File: src/rtl/rd_txn_guard.sv
// Passive AXI read-channel watchdog: tracks outstanding AR transactions, checks
// per-phase latency budgets and ID ordering, and raises sticky error flags.
module rd_txn_guard #(
  parameter int unsigned IdWidth  = 4,
  parameter int unsigned MaxTxns  = 8,
  parameter int unsigned CntWidth = 10
) (
  input  logic                clk_i,
  input  logic                rst_i,
  input  logic                guard_ena_i,
  input  logic                ar_valid_i,
  input  logic                ar_ready_i,
  input  logic [IdWidth-1:0]  ar_id_i,
  input  logic                r_valid_i,
  input  logic                r_ready_i,
  input  logic                r_last_i,
  input  logic [IdWidth-1:0]  r_id_i,
  input  logic [CntWidth-1:0] budget_arvld_arrdy_i,
  input  logic [CntWidth-1:0] budget_arrdy_rfirst_i,
  input  logic [CntWidth-1:0] budget_rfirst_rlast_i,
  input  logic                clear_i,
  output logic [4:0]          err_o,
  output logic [IdWidth-1:0]  fault_id_o,
  output logic                full_o,
  output logic                irq_o,
  output logic                rst_req_o
);

  localparam int unsigned OrdWidth = $clog2(MaxTxns);

  typedef enum logic {
    WAIT_FIRST,
    WAIT_LAST
  } phase_t;

  logic [MaxTxns-1:0]  valid_q, valid_d;
  logic [IdWidth-1:0]  id_q    [MaxTxns];
  logic [IdWidth-1:0]  id_d    [MaxTxns];
  phase_t              phase_q [MaxTxns];
  phase_t              phase_d [MaxTxns];
  logic [CntWidth-1:0] cnt_q   [MaxTxns];
  logic [CntWidth-1:0] cnt_d   [MaxTxns];
  logic [OrdWidth-1:0] ord_q   [MaxTxns];
  logic [OrdWidth-1:0] ord_d   [MaxTxns];

  logic [CntWidth-1:0] stall_q, stall_d, stall_inc;
  logic [4:0]          err_q, err_d, new_err;
  logic [IdWidth-1:0]  fault_q, fault_d, fault_sel;
  logic                rst_req_q, rst_req_d;

  logic                ar_hs, r_beat, match_hit, alloc_hit, freeing;
  logic [MaxTxns-1:0]  match_oh, alloc_oh;
  logic [OrdWidth-1:0] same_cnt;
  logic                rf_hit, rl_hit;
  logic [IdWidth-1:0]  rf_id, rl_id;

  // Lookup works on registered state only, so a slot freed this cycle is not
  // yet visible as free and a newly allocated slot cannot be matched.
  always_comb begin : lookup
    ar_hs     = ar_valid_i & ar_ready_i & guard_ena_i;
    r_beat    = r_valid_i & r_ready_i & guard_ena_i;
    match_hit = 1'b0;
    match_oh  = '0;
    alloc_hit = 1'b0;
    alloc_oh  = '0;
    for (int unsigned i = 0; i < MaxTxns; i++) begin
      if (!match_hit && valid_q[i] && id_q[i] == r_id_i && ord_q[i] == '0) begin
        match_hit   = 1'b1;
        match_oh[i] = 1'b1;
      end
      if (!alloc_hit && !valid_q[i]) begin
        alloc_hit   = 1'b1;
        alloc_oh[i] = 1'b1;
      end
    end
    freeing  = r_beat & match_hit & r_last_i;
    same_cnt = '0;
    for (int unsigned i = 0; i < MaxTxns; i++) begin
      if (valid_q[i] && id_q[i] == ar_id_i && !(freeing && match_oh[i])) begin
        same_cnt = same_cnt + 1'b1;
      end
    end
  end

  always_comb begin : entry_update
    valid_d = valid_q;
    id_d    = id_q;
    phase_d = phase_q;
    cnt_d   = cnt_q;
    ord_d   = ord_q;
    rf_hit  = 1'b0;
    rl_hit  = 1'b0;
    rf_id   = '0;
    rl_id   = '0;
    if (guard_ena_i) begin
      for (int unsigned i = 0; i < MaxTxns; i++) begin
        if (valid_q[i]) begin
          if (phase_q[i] == WAIT_FIRST && budget_arrdy_rfirst_i != '0 &&
              cnt_q[i] == budget_arrdy_rfirst_i && !rf_hit) begin
            rf_hit = 1'b1;
            rf_id  = id_q[i];
          end
          if (phase_q[i] == WAIT_LAST && budget_rfirst_rlast_i != '0 &&
              cnt_q[i] == budget_rfirst_rlast_i && !rl_hit) begin
            rl_hit = 1'b1;
            rl_id  = id_q[i];
          end
          if (cnt_q[i] != '1) cnt_d[i] = cnt_q[i] + 1'b1;
          if (r_beat && match_oh[i]) begin
            if (r_last_i) begin
              valid_d[i] = 1'b0;
            end else if (phase_q[i] == WAIT_FIRST) begin
              phase_d[i] = WAIT_LAST;
              cnt_d[i]   = '0;
            end
          end else if (freeing && id_q[i] == r_id_i && ord_q[i] != '0) begin
            ord_d[i] = ord_q[i] - 1'b1;
          end
        end else if (ar_hs && alloc_oh[i]) begin
          valid_d[i] = 1'b1;
          id_d[i]    = ar_id_i;
          phase_d[i] = WAIT_FIRST;
          cnt_d[i]   = '0;
          ord_d[i]   = same_cnt;
        end
      end
    end
  end

  always_comb begin : err_next
    stall_d   = stall_q;
    new_err   = '0;
    stall_inc = (stall_q == '1) ? stall_q : stall_q + 1'b1;
    if (guard_ena_i) begin
      if (!ar_valid_i || ar_ready_i) begin
        stall_d = '0;
      end else begin
        stall_d    = stall_inc;
        new_err[0] = (budget_arvld_arrdy_i != '0) && (stall_inc == budget_arvld_arrdy_i);
      end
      new_err[1] = rf_hit;
      new_err[2] = rl_hit;
      new_err[3] = ar_hs & ~alloc_hit;
      new_err[4] = r_beat & ~match_hit;
    end
    if (new_err[0])      fault_sel = ar_id_i;
    else if (new_err[1]) fault_sel = rf_id;
    else if (new_err[2]) fault_sel = rl_id;
    else if (new_err[3]) fault_sel = ar_id_i;
    else                 fault_sel = r_id_i;
    if (clear_i) begin
      err_d     = '0;
      fault_d   = '0;
      rst_req_d = 1'b0;
    end else begin
      err_d     = err_q | new_err;
      fault_d   = (err_q == '0 && new_err != '0) ? fault_sel : fault_q;
      rst_req_d = rst_req_q | (|new_err[2:0]);
    end
  end

  always_ff @(posedge clk_i) begin
    if (rst_i) begin
      valid_q <= '0;
      for (int unsigned i = 0; i < MaxTxns; i++) begin
        id_q[i]    <= '0;
        phase_q[i] <= WAIT_FIRST;
        cnt_q[i]   <= '0;
        ord_q[i]   <= '0;
      end
      stall_q   <= '0;
      err_q     <= '0;
      fault_q   <= '0;
      rst_req_q <= 1'b0;
    end else begin
      valid_q   <= valid_d;
      id_q      <= id_d;
      phase_q   <= phase_d;
      cnt_q     <= cnt_d;
      ord_q     <= ord_d;
      stall_q   <= stall_d;
      err_q     <= err_d;
      fault_q   <= fault_d;
      rst_req_q <= rst_req_d;
    end
  end

  assign err_o      = err_q;
  assign fault_id_o = fault_q;
  assign irq_o      = |err_q;
  assign rst_req_o  = rst_req_q;
  assign full_o     = &valid_q;

endmodule

File: config.mk
export PLATFORM = asap7
export DESIGN_NAME = rd_txn_guard
export DESIGN_NICKNAME = d
export VERILOG_FILES = /design/src/rtl/rd_txn_guard.sv
export SDC_FILE = /design/constraint.sdc
export NUM_CORES = 1
export LEC_CHECK = 0
export BUFFER_PORTS_ARGS = -buffer_cell BUFx2_ASAP7_75t_R
export CORE_UTILIZATION = 25
export CORNER = TC
export CTS_BUF_LIST = BUFx8_ASAP7_75t_R
export CTS_CLUSTER_DIAMETER = 15
export CTS_CLUSTER_SIZE = 40
export DETAILED_ROUTE_END_ITERATION = 8
export GPL_TIMING_DRIVEN = 0
export PLACE_DENSITY = 0.46
export SYNTH_ARGS = -nofsm -noshare
export SYNTH_HDL_FRONTEND = slang
export SYNTH_SLANG_ARGS = --single-unit
File: constraint.sdc
# times in ps, capacitances in fF
create_clock -name clk_i -period 625 [get_ports clk_i]
set_clock_uncertainty 5 [all_clocks]
set_input_delay 62.5 -clock clk_i [delete_from_list [all_inputs] [get_ports clk_i]]
set_output_delay 62.5 -clock clk_i [all_outputs]
set_load 10 [all_outputs]
Yosys cells after proc, flatten, opt, wreduce, memory -nomap -nowiden --
Index checks and enable logic that the tools add are counted.
Storage, ports and cells: register bits after elaboration 172, logic and storage cells 664, input bits 47
Cells by class: bitwise logic cells 28, eq/ne operators 74, reductions and logical operators 243, multiplexer cells 258, $add $sub $neg 24
Operator list (number):
- two-way mux 10 bit | 50
- == test 10 bit | 17
- two-way mux 4 bit | 40
- logical AND 1 bit | 134
- two-way mux 1 bit | 128
- two-way mux 3 bit | 39
- adder 10 x 1 -> 10 bit (second input constant) | 9
- inequality test 10 bit (second input constant) | 8
- == test 4 bit | 16
- AND reduction 4 bit | 16
- logical NOT 1 bit | 43
- inequality test 2 x 1 -> 1 bit (second input constant) | 16
- inequality test 2 bit (second input constant) | 16
- nonzero test 10 bit | 3
- logical NOT 3 bit | 8
- AND reduction 3 bit | 8
- nonzero test 3 bit | 8
- subtractor 3 x 1 -> 3 bit (second input constant) | 8
- adder 3 x 1 -> 3 bit (second input constant) | 7
- inverter 1 bit | 18
- AND reduction 2 bit | 8
- nonzero test 2 bit | 8
- == test 10 bit (second input constant) | 1
- AND 1 bit | 8
- other kinds (10) | 10

Logic depth before layout (Yosys ltp) --
Gate-level depths: netlist (run 1).
depth after elaboration 61, gate-level depth with buffers 17

Worst setup path before layout (run 1) --
OpenSTA, ideal clock, no wires.
kind input-to-reg, from input port r_id_i[2], to register ord_q[11] in the netlist's numbering, stages 17, data required time 599.5 ps, slack -29.4 ps, arrival time 628.9 ps, cell sequence BUFx12f > XOR2x1 > AND4x2 > AO222x2 > OR5x1 > AND3x1 > AND2x2 > OR4x1 > FAx1 > BUFx2 > AND4x1 > AO211x2 > OR4x1 > AO211x2 > XOR2x2 > NAND3x1 > AND4x2
On the way: word-level cells in the longest chain between the ends 61, elaborated cells on any way between the ends 102, those cells by class add/sub: 7; eq/ne: 10; mux: 25; bitwise: 2; reduce/logical: 58
Ends and longest elaborated chain:
- start, declared | line 17 | input logic [IdWidth-1:0] r_id_i,
- == test 4 bit | line 67 | if (!match_hit && valid_q[i] && id_q[i] == r_id_i && ord_q[i] == '0) begin
- logical AND 1 bit (2 in a row) | line 67
- two-way mux 1 bit | line 67
- logical NOT 1 bit | line 67
- logical AND 1 bit (3 in a row) | line 67
- two-way mux 1 bit | line 67
- logical NOT 1 bit | line 67
- logical AND 1 bit (3 in a row) | line 67
- (+40 left out)
- adder 3 x 1 -> 3 bit | line 80 | same_cnt = same_cnt + 1'b1;
- two-way mux 3 bit | line 79 | if (valid_q[i] && id_q[i] == ar_id_i && !(freeing && match_oh[i])) begin
- adder 3 x 1 -> 3 bit | line 80
- two-way mux 3 bit | line 79
- adder 3 x 1 -> 3 bit | line 80
- two-way mux 3 bit | line 79
- two-way mux 3 bit | line 119 | end else if (ar_hs && alloc_oh[i]) begin
- two-way mux 3 bit | line 97 | if (valid_q[i]) begin
- end signal, assigned | line 180 | ord_q <= ord_d;
- end, declared | line 43 | logic [OrdWidth-1:0] ord_q [MaxTxns];
Parallel ways exist; a longest one is shown, timed or not. The select of a mux whose other input is x is not followed. A chain may end at the register's enable or synchronous reset.

Worst setup path after layout (run 1) --
from register id_q[8] in the netlist's numbering, to register ord_q[14] in the netlist's numbering
On the way: word-level cells in the longest chain between the ends 36, elaborated cells on any way between the ends 66, those cells by class add/sub: 7; eq/ne: 3; mux: 16; bitwise: 2; reduce/logical: 38
Ends and longest elaborated chain:
- start, declared | line 37 | logic [IdWidth-1:0] id_q [MaxTxns];
- start signal, assigned | line 177 | id_q <= id_d;
- == test 4 bit | line 67
- logical AND 1 bit (2 in a row) | line 67
- two-way mux 1 bit | line 67
- logical NOT 1 bit | line 67
- logical AND 1 bit (3 in a row) | line 67
- two-way mux 1 bit | line 67
- logical NOT 1 bit | line 67
- logical AND 1 bit (3 in a row) | line 67
- (+15 left out)
- adder 3 x 1 -> 3 bit | line 80
- two-way mux 3 bit | line 79
- adder 3 x 1 -> 3 bit | line 80
- two-way mux 3 bit | line 79
- adder 3 x 1 -> 3 bit | line 80
- two-way mux 3 bit | line 79
- two-way mux 3 bit | line 119
- two-way mux 3 bit | line 97
Parallel ways exist; a longest one is shown, timed or not. The select of a mux whose other input is x is not followed.

==> metrics.md, run 1 <==
| Metric | Value |
|---|---|
| Maximum VDD drop | `0.00151 V` |
| Outcome | `finished with violations` |
| Pwr Density | `2970 nW/µm²` |
| Synth Register Bits | `172` |
| Global-route wire length before repair | `9180 µm` |
| Largest net degree at the start of global routing | `18` |
| FILL cells | `3729` |
| Max cap viols | `0` |
| Netlist cell types | `50` |
| DRT Wirelength | `6550 µm` |
| Critical path type | `flip-flop to flip-flop` |
| Int Pwr | `478 µW` |
| Initial Utilization | `0.252` |
| Worst Hold Path EP | `err_o[4]` |
| Pre-CTS setup slack | `-118 ps` |
| RSZ-0062 raised after global routing | `yes` |
| Reg-to-reg slack, setup | `-21 ps` |
| Critical Path RT | `678 ps` |
| Routed WL per cell | `3.18 µm` |
| Worst path slowest cell | `DFFHQNx2` |
| Via/cell ratio | `8.03` |
| RR Endpoint | `ord_q[14]` |
| Crit Path Max Fanout | `5` |
| Share of cells above drive strength 1 | `0.447` |
| Vias in the first global route | `14100` |
| Seq pwr share | `0.479` |
| Row Count | `106` |
| Routed length on M4 | `549 µm` |
| Final nets | `1831` |
| Skew-Pair Late Insertion Delay | `80 ps` |
| CTS max path bufs | `2` |
| Placed inst area | `218 µm²` |
| Register area | `50.5 µm²` |
| Worst path arrival time | `699 ps` |
| Min-Delay Path Depth | `3` |
| Share of the synthesized area in the top cell type | `0.242` |
| Min-delay src | `clear_i` |
| Worst-Margin Slew | `113 ps` |
| Warnings from Yosys | `1` |
| Clock transition at path regs | `22 ps` |
| Comb power frac | `0.143` |
| Die area | `947 µm²` |
| P_sw | `204 µW` |
| Clock share of power | `0.378` |
| CTS tree | `done` |
| RR Startpoint | `id_q[8]` |
| Pre-antenna DRT Iters | `4` |
| Worst setup EP type | `flip-flop` |
| FMAX | `1.55 GHz` |
| Die W | `30.8 µm` |
| Sw frac | `0.299` |
| RD Place Congestion | `0.610` |
| I/O pins | `59` |
| Area of the multi-input gates | `142 µm²` |
| Fin. Hold Viols | `0` |
| Sequential element share of the synthesized area | `0.242` |
| Number of clock sinks | `172` |
| Area leader, netlist | `DFFHQNx1` |
| M3 routed WL | `2950 µm` |
| Area contributors post-synth | `DFFHQNx1 24%, XNOR2x2 8.3%, XOR2x2 6.0%` |
| Mapped Nets | `1711` |
| P_leak | `222 nW` |
| Core Region | `822 µm²` |
| Total CTS buffers | `17` |
| Vias post-DR | `16600` |
| Period Utilization, post-route | `1.03` |
| Worst setup slack after layout | `-21.0 ps` |
| Failing checks | `setup timing` |
| Predominant post-synthesis flop cell | `DFFHQNx1` |
| Synthesis-to-layout area growth | `11.0%` |
| Worst stage delay on the critical path | `78 ps` |
| Synth Instances | `1663` |
| Clk root buf | `BUFx8` |
| Final routed DRC violation total | `0` |
| Most frequent CP cell | `AND3x1` |
| Final setup violation count | `15` |
| 1st-iter DRT viols | `368` |
| Syn avg cell area | `0.124 µm²` |
| Die height | `30.8 µm` |
| CTS H-Tree Depth | `4` |
| Mapped Area | `207 µm²` |
| Pins over their slew limit | `0` |
| IO Port Bufs | `47` |
| Fin area | `230 µm²` |
| DP HPWL | `5010 µm` |
| Slew HR | `0.647` |
| Crit start category | `flip-flop` |
| M2 WL | `2860 µm` |
| Antenna cells | `0` |
| Minimum clock period | `646 ps` |
| Worst Hold Class | `primary input to flip-flop` |
| Grt ovf | `0` |
| Crit-path cells | `XOR2x2 -> AND4x1 -> AND3x1 -> OR5x1 -> AND3x4 -> AND2x4 -> OR4x1 -> FAx1 -> BUFx3 -> AND3x1 -> AO211x2 -> OR4x1 -> AO211x2 -> XOR2x2 -> BUFx6f -> OAI21x1 -> AND3x1` |
| Ys async rst share | `0` |
| R2R depth | `17` |
| DRT antenna net count | `0` |
| Global-route usage over all layers | `0.0827` |
## worst max-delay path by stage
| stage | end | from | slack (ps) |
|---|---|---|---|
| 2_1_floorplan | ord_q[11] | r_id_i[2] | -11 |
| 3_3_place_gp | ord_q[11] | valid_q[4] | -119 |
| 3_5_place_dp | ord_q[11] | valid_q[4] | -118 |
| 4_1_cts | ord_q[14] | id_q[26] | -30 |
| 5_1_grt | ord_q[14] | id_q[29] | -39 |
| 6_report | ord_q[14] | id_q[8] | -21 |
## metal layers
layer  track usage  share of wire  vias up
M1               -              -     6100
M2           0.204           0.44     9402
M3           0.153           0.45      970
M4          0.0262          0.084       89
M5          0.0217          0.028        2
M6               0              0        0
M7               0              0        -
## metrics by stage
stage	cells	hold WS (ps)	TNS, ps	util	power [mW]
final	2062	10.1	-193	0.280	0.682
after global routing	2062	4.06	-495	0.280	0.703
after CTS	2043	3.52	-356	0.277	0.688
after detailed placement	1976	59.7	-2024	0.265	0.436
after global placement	1976	58.3	-2042	0.265	0.436
after floorplan	1663	54.0	-10.9	-	0.414
## cell usage after synthesis (5+ instances only)
| cell type | n |
|---|---|
| AND2x2 | 73 |
| AND3x1 | 70 |
| AND4x1 | 32 |
| AND4x2 | 5 |
| AND5x1 | 13 |
| AO21x1 | 66 |
| AO221x1 | 13 |
| AO22x1 | 12 |
| AO32x1 | 11 |
| AOI211x1 | 10 |
| AOI21x1 | 33 |
| AOI22x1 | 8 |
| BUFx2 | 103 |
| BUFx3 | 9 |
| DFFHQNx1 | 172 |
| INVx1 | 123 |
| NAND2x1 | 99 |
| NAND3x1 | 11 |
| NOR2x1 | 82 |
| NOR3x1 | 10 |
| OA211x2 | 91 |
| OA21x2 | 69 |
| OAI21x1 | 36 |
| OAI22x1 | 24 |
| OR2x2 | 61 |
| OR3x1 | 104 |
| OR4x1 | 62 |
| OR5x1 | 18 |
| XNOR2x2 | 107 |
| XOR2x1 | 14 |
| XOR2x2 | 78 |
## what timing repair did
action                     CTS  global route
hold endpoints to repair     1             0
pin swaps                   17            17
setup buffers               34            19
hold buffers                 1             0
setup endpoints to repair   24            23
gates resized for setup     31            14
## power groups by stage
stage / logic (mW) / clock network, mW / registers (mW)
floorplan: 0.0740 / 0 / 0.340
global placement: 0.0949 / 0 / 0.341
detailed placement: 0.0954 / 0 / 0.341
CTS: 0.0979 / 0.264 / 0.327
global route: 0.101 / 0.275 / 0.326
finish: 0.0978 / 0.258 / 0.327
## critical path: cells and delay by family, from the launching register on
family | cells | cell delay, ps
buf+inv | 2 | 56
xor+xnor | 2 | 74
fa+ha+maj | 1 | 68
compound gates | 3 | 63
simple gates | 9 | 282
flops | 1 | 78
## layout make-up
class / instances / area share
Clock inverter: 15 / 0.0124
Inverter: 123 / 0.0238
Tap cell: 266 / 0.0337
Sequential cell: 172 / 0.220
Clock buffer: 17 / 0.0129
Buffer: 119 / 0.0437
Timing Repair Buffer: 101 / 0.0362
Multi-Input combinational cell: 1249 / 0.617
## registers in the layout (all words and copies together) (netlist names)
| signal | count |
|---|---|
| valid_q | 8 |
| id_q | 32 |
| fault_id_o | 4 |
| err_o | 5 |
| cnt_q | 80 |
| rst_req_o | 1 |
| phase_q | 8 |
| ord_q | 24 |
| stall_q | 10 |
## placed cells by master (no fill, tap or decap), types with 72 or more instances in the layout
master	count
OR3x1	104
NAND2x1	99
XOR2x2	78
BUFx2	149
AND2x2	72
DFFHQNx1	146
NOR2x1	82
XNOR2x2	107
INVx1	119
OA211x2	91
## logic make-up after synthesis
logic type,Yosys count,share of synthesized area
AO/OA/AOI/OAI,398,0.229
XOR/XNOR,203,0.159
flip-flops,172,0.242
buffers and inverters,242,0.0732
adder cells (fa/ha/maj),2,0.00169
AND/OR/NAND/NOR,646,0.296
(Power assumes the default switching activity.)
==> run 2, diff against run 1 <==
- REMOVE_ABC_BUFFERS: default -> 1
- SKIP_CTS_REPAIR_TIMING: default -> 1
==> run 2 against run 1 <==
  * The flow still finishes with violations (setup timing)
  * Combinational power decreased by 5.8%
  * Critical path depth unchanged
  * Clock-buffer cell count rose by 1
  * Maximum frequency down 3.2%
  * Total power fell by 3.5%
  * Final area fell by 4.2%
  * Routed wire length shrank 7.3%
  * Cell count is 4.7% lower
  * Worst setup slack worse by 22 ps
  * Largest cell class unchanged
  * Largest power group unchanged
==> metrics.md, run 2 (synthesis gave the netlist of run 1 again) <==
| Metric | Value |
|---|---|
| Regs by FF count | `cnt_q (80), id_q (32), ord_q (24) (unchanged)` |
| Pwr Density | `2990 nW/µm² (was 2970 nW/µm²)` |
| Die height | `30.8 µm (unchanged)` |
| Worst path arrival time | `719 ps (was 699 ps)` |
| Grt ovf | `0 (unchanged)` |
| 1st-iter DRT viols | `312 (was 368)` |
| CTS tree | `done (unchanged)` |
| Commonest non-fill, non-tap cell in the layout | `DFFHQNx1 (was BUFx2)` |
| RR Startpoint | `valid_q[4] (was id_q[8])` |
| Fin. Hold Viols | `0 (unchanged)` |
| Vias post-DR | `16000 (was 16600)` |
| Comb power frac | `0.140 (was 0.143)` |
| Sw frac | `0.281 (was 0.299)` |
| Worst setup slack after layout | `-42.7 ps (was -21.0 ps)` |
| Core Region | `822 µm² (unchanged)` |
| CTS H-Tree Depth | `4 (unchanged)` |
| Worst-Margin Slew | `260 ps (was 113 ps)` |
| DRT antenna net count | `0 (unchanged)` |
| Via/cell ratio | `8.14 (was 8.03)` |
| P_sw | `185 µW (was 204 µW)` |
| Final setup violation count | `23 (was 15)` |
| DRT Wirelength | `6070 µm (was 6550 µm)` |
| Minimum clock period | `668 ps (was 646 ps)` |
| Failing checks | `setup timing (unchanged)` |
| Post-Layout Cell Count | `1965 (was 2062)` |
| Crit Path Max Fanout | `8 (was 5)` |
| Critical path type | `flip-flop to flip-flop (unchanged)` |
| Outcome | `finished with violations (unchanged)` |
| Int Pwr | `473 µW (was 478 µW)` |
| Placed instance count | `1870 (was 1976)` |
| Tot Pwr | `658 µW (was 682 µW)` |
| Row Count | `106 (unchanged)` |
| Core Util, Final | `0.268 (was 0.280)` |
| P_leak | `208 nW (was 222 nW)` |
| Initial Utilization | `0.252 (unchanged)` |
| Worst setup path startpoint | `valid_q[4] (was id_q[8])` |
| RD Place Congestion | `0.576 (was 0.610)` |
| Antenna cells | `0 (unchanged)` |
| Synthesis-to-layout area growth | `6.40% (was 11.0%)` |
| Seq pwr share | `0.498 (was 0.479)` |
| Number of clock sinks | `172 (unchanged)` |
| Largest net degree at the start of global routing | `39 (was 18)` |
| Final TNS setup | `-675 ps (was -193 ps)` |
| Die W | `30.8 µm (unchanged)` |
| Max FFs per register | `80 (unchanged)` |
| DP HPWL | `4310 µm (was 5010 µm)` |
| Global-route usage over all layers | `0.0762 (was 0.0827)` |
| CTS max path bufs | `2 (unchanged)` |
| Crit start category | `flip-flop (unchanged)` |
| Maximum VDD drop | `0.00129 V (was 0.00151 V)` |
| Routed WL per cell | `3.09 µm (was 3.18 µm)` |
| Share of cells above drive strength 1 | `0.411 (was 0.447)` |
| Die area | `947 µm² (unchanged)` |
| Skew-Pair Late Insertion Delay | `78 ps (was 80 ps)` |
| Clock transition at path regs | `20 ps (was 22 ps)` |
| Clock share of power | `0.362 (was 0.378)` |
| Clk root buf | `BUFx8 (unchanged)` |
| Critical Path RT | `677 ps (was 678 ps)` |
| Biggest register | `cnt_q (unchanged)` |
| I/O pins | `59 (unchanged)` |
| Worst Hold Class | `primary input to flip-flop (unchanged)` |
| IO Port Bufs | `58 (was 47)` |
| Pre-antenna DRT Iters | `6 (was 4)` |
| Total CTS buffers | `17 (unchanged)` |
| Worst setup EP type | `flip-flop (unchanged)` |
| Commonest cells after routing, fill and taps aside | `147 x DFFHQNx1, 123 x INVx1, 108 x XNOR2x2 (was 149 x BUFx2, 146 x DFFHQNx1, 119 x INVx1)` |
| FMAX | `1.50 GHz (was 1.55 GHz)` |
| Global-route wire length before repair | `8550 µm (was 9180 µm)` |
| Final routed DRC violation total | `0 (unchanged)` |
| Max cap viols | `0 (unchanged)` |
| Final nets | `1734 (was 1831)` |
| Pins over their slew limit | `0 (unchanged)` |
| Vias in the first global route | `13400 (was 14100)` |
| Pre-CTS setup slack | `-285 ps (was -118 ps)` |
| RSZ-0062 raised after global routing | `yes (unchanged)` |
| Slew HR | `0.187 (was 0.647)` |
| Period Utilization, post-route | `1.07 (was 1.03)` |
| Min-delay src | `clear_i (unchanged)` |
run 2: changes by cell type in the layout (fill, tap and decap cells not counted), moves of 4 or more:
cell          before  now
INVx4              2    7
BUFx12f            4    0
CKINVDCx5p33       4    0
INVx1            119  123
BUFx6f            10    2
BUFx2            149   60
run 2: critical path, stage by stage, from the launching register on:
cell and delay [ps]:
DFFHQNx2 81, INVx4 18, AND4x1 28, AO222x2 51
OR5x1 56, AND3x4 35, AND2x4 23, OR4x1 40
FAx1 59, BUFx3 26, AND3x1 21, AO211x2 25
OR4x1 42, AO211x2 27, XOR2x2 39, BUFx3 27
OAI21x1 11, AND3x1 27
run 2: final cells by class:
cell class / count / area (µm²)
fillers: 3642 / 602
clock buffers: 18 / 3.15
inverters: 123 / 5.47
multi-input cells: 1249 / 142
repair buffers: 123 / 10.5
clock inverters: 14 / 0.991
well taps: 266 / 7.76
flip-flops and latches: 172 / 50.5
run 2: final timing paths:
path,to,slack [ps],depth (start not counted)
setup / recovery,ord_q[20],-43,17
hold / removal,err_o[4],11,3
setup reg to reg,ord_q[20],-43,17
hold reg to reg,err_o[4],57,1
run 2: stage by stage:
| stage | hold slack [ps] | instance area [µm²] |
|---|---|---|
| 6_report | 10.9 | 220 |
| 5_1_grt | 5.71 | 220 |
| 4_1_cts | -9.24 | 214 |
| 3_5_place_dp | 58.4 | 210 |
| 3_3_place_gp | 58.2 | 209 |
| 2_1_floorplan | 52.2 | 197 |
run 2: power by group through the flow:
stage / registers, mW / logic (mW) / clock network, mW
2_1_floorplan: 0.341 / 0.0539 / 0
3_3_place_gp: 0.342 / 0.0863 / 0
3_5_place_dp: 0.342 / 0.0881 / 0
4_1_cts: 0.329 / 0.0883 / 0.244
5_1_grt: 0.327 / 0.0957 / 0.254
6_report: 0.328 / 0.0921 / 0.238
run 2: layer usage:
metal | up-vias | routed length [µm] | track usage
M1 | 5905 | - | -
M2 | 9166 | 2720 | 0.196
M3 | 867 | 2780 | 0.143
M4 | 49 | 485 | 0.0179
M5 | 0 | 74 | 0.0134
M6 | 0 | 0 | 0
M7 | - | 0 | 0
==> run 3, diff against run 2 <==
- PLACE_DENSITY: 0.46 -> 0.44
- clock period: 625 -> 760 ps (I/O delays scaled with it)
==> run 3 against run 2 <==
  * The flow now finishes without violations
  * Global-route usage is essentially flat
  * Sequential share of layout area up 0.37 points
  * Register-to-register slack improved by 72 ps
  * Total power shrank 17%
  * First-iteration DRC count increased by 6.7%
  * Critical path depth decreased by 1
  * Largest power group unchanged
  * Highest routed layer is now M7
  * Die area unchanged
  * Routed wire length shrank 1.2%
==> metrics.md, run 3 (synthesis gave the netlist of run 1 again) <==
| Metric | Value |
|---|---|
| Worst path arrival time | `786 ps (was 719 ps)` |
| Pwr Density | `2520 nW/µm² (was 2990 nW/µm²)` |
| Core Region | `822 µm² (unchanged)` |
| IO Port Bufs | `58 (unchanged)` |
| Die height | `30.8 µm (unchanged)` |
| Worst Hold Class | `primary input to flip-flop (unchanged)` |
| RR Endpoint | `ord_q[11] (was ord_q[20])` |
| Antenna cells | `0 (unchanged)` |
| Maximum VDD drop | `0.00104 V (was 0.00129 V)` |
| Critical path type | `flip-flop to flip-flop (unchanged)` |
| Number of clock sinks | `172 (unchanged)` |
| DRT antenna net count | `0 (unchanged)` |
| Skew-Pair Late Insertion Delay | `76 ps (was 78 ps)` |
| Global-route usage over all layers | `0.0757 (was 0.0762)` |
| FMAX | `1.37 GHz (was 1.50 GHz)` |
| RSZ-0062 raised after global routing | `no (was yes)` |
| Crit Path Max Fanout | `11 (was 8)` |
| Min-delay src | `clear_i (unchanged)` |
| Final TNS setup | `0 ps (was -675 ps)` |
| RD Place Congestion | `0.588 (was 0.576)` |
| Die area | `947 µm² (unchanged)` |
| RR Startpoint | `valid_q[3] (was valid_q[4])` |
| 1st-iter DRT viols | `333 (was 312)` |
| CTS H-Tree Depth | `4 (unchanged)` |
| Pre-antenna DRT Iters | `4 (was 6)` |
| Fin. Hold Viols | `0 (unchanged)` |
| Reg-to-reg slack, setup | `30 ps (was -43 ps)` |
| Die W | `30.8 µm (unchanged)` |
| Worst setup EP type | `flip-flop (unchanged)` |
| Minimum clock period | `730 ps (was 668 ps)` |
| Initial Utilization | `0.252 (unchanged)` |
| Worst-Margin Slew | `260 ps (about the same)` |
| P_leak | `196 nW (was 208 nW)` |
| Row Count | `106 (unchanged)` |
| Via/cell ratio | `8.14 (about the same)` |
| Final setup violation count | `0 (was 23)` |
| FILL cells | `3603 (was 3642)` |
| Worst Hold Path EP | `err_o[4] (unchanged)` |
| Slew HR | `0.189 (was 0.187)` |
| Max cap viols | `0 (unchanged)` |
| CTS tree | `done (unchanged)` |
| Critical Path RT | `815 ps (was 677 ps)` |
| Global-route wire length before repair | `8500 µm (was 8550 µm)` |
| I/O pins | `59 (unchanged)` |
| Min-Delay Path Depth | `2 (was 3)` |
| Vias post-DR | `15600 (was 16000)` |
| Routed WL per cell | `3.13 µm (was 3.09 µm)` |
| Crit start category | `flip-flop (unchanged)` |
| DRT Wirelength | `6000 µm (was 6070 µm)` |
| CTS max path bufs | `2 (unchanged)` |
| Synthesis-to-layout area growth | `4.13% (was 6.40%)` |
| Area of the multi-input gates | `142 µm² (about the same)` |
| Vias in the first global route | `13500 (was 13400)` |
| Regs by FF count | `cnt_q (80), id_q (32), ord_q (24) (unchanged)` |
| Commonest non-fill, non-tap cell in the layout | `DFFHQNx1 (unchanged)` |
| Max FFs per register | `80 (unchanged)` |
| Biggest register | `cnt_q (unchanged)` |
| Total CTS buffers | `17 (unchanged)` |
| Commonest cells after routing, fill and taps aside | `167 x DFFHQNx1, 123 x INVx1, 107 x XNOR2x2 (was 147 x DFFHQNx1, 123 x INVx1, 108 x XNOR2x2)` |
| Final routed DRC violation total | `0 (unchanged)` |
| Pins over their slew limit | `0 (unchanged)` |
| Share of cells above drive strength 1 | `0.380 (was 0.411)` |
| R2R depth | `16 (was 17)` |
| Clock transition at path regs | `21 ps (was 20 ps)` |
| Tot Pwr | `543 µW (was 658 µW)` |
| Outcome | `finished, final reports clean (was finished with violations)` |
| Period Utilization, post-route | `0.961 (was 1.07)` |
| Grt ovf | `0 (unchanged)` |
| Register area | `50.2 µm² (was 50.5 µm²)` |
| Final nets | `1683 (was 1734)` |
| DP HPWL | `4390 µm (was 4310 µm)` |
| Largest net degree at the start of global routing | `34 (was 39)` |
| Clk root buf | `BUFx8 (unchanged)` |
==> run 3: area by class of cell <==
| type | count | area share |
|---|---|---|
| clock buffer | 18 | 0.0146 |
| sequential | 172 | 0.233 |
| inverter | 123 | 0.0251 |
| tap | 266 | 0.0360 |
| timing repair buffer | 72 | 0.0275 |
| multi-input combinational | 1249 | 0.657 |
| clock inverter | 14 | 0.00643 |
==> run 3: worst max-delay path by stage <==
stage                     startpoint         to  slack (ps)
after CTS                 valid_q[4]  ord_q[11]        -140
after global routing      valid_q[4]  ord_q[11]          18
final                     valid_q[3]  ord_q[11]          30
after floorplan           valid_q[4]  ord_q[11]          -4
after detailed placement  valid_q[4]  ord_q[11]        -141
after global placement    valid_q[4]  ord_q[11]        -134
==> run 3: per-stage QoR <==
stage | util | hold slack (ps) | setup slack (ps) | instance area (µm²) | cells
floorplan | - | 54.0 | -3.70 | 197 | 1544
global placement | 0.254 | 58.5 | -134 | 209 | 1868
detailed placement | 0.255 | 59.4 | -141 | 210 | 1870
CTS | 0.261 | 5.04 | -140 | 214 | 1902
global route | 0.262 | 4.10 | 17.7 | 216 | 1914
finish | 0.262 | 10.4 | 29.6 | 216 | 1914
==> run 3: per-layer routing <==
layer,global-route usage,vias up,wire (µm)
M5,0.0137,5,85
M2,0.193,8950,2720
M6,0,2,6
M1,-,5803,-
M4,0.0183,51,450
M7,0.000592,-,5
M3,0.144,771,2730
==> run 3: critical path, stage by stage, from the launching register on <==
cell and delay [ps]:
DFFHQNx1 94, INVx1 52, AND4x1 33, AO22x1 38, OR5x1 55, AND3x2 37, AND2x2 33, OR4x1 43
FAx1 57, BUFx3 26, AND4x1 21, AO211x2 25, OR4x1 43, AO211x2 27, XOR2x2 49, NAND3x1 33
AND4x2 38
==> run 3: where the power goes <==
part           internal (mW)  switching, mW
Clock                 0.0883          0.112
Combinational         0.0329         0.0400
Sequential             0.268        0.00171
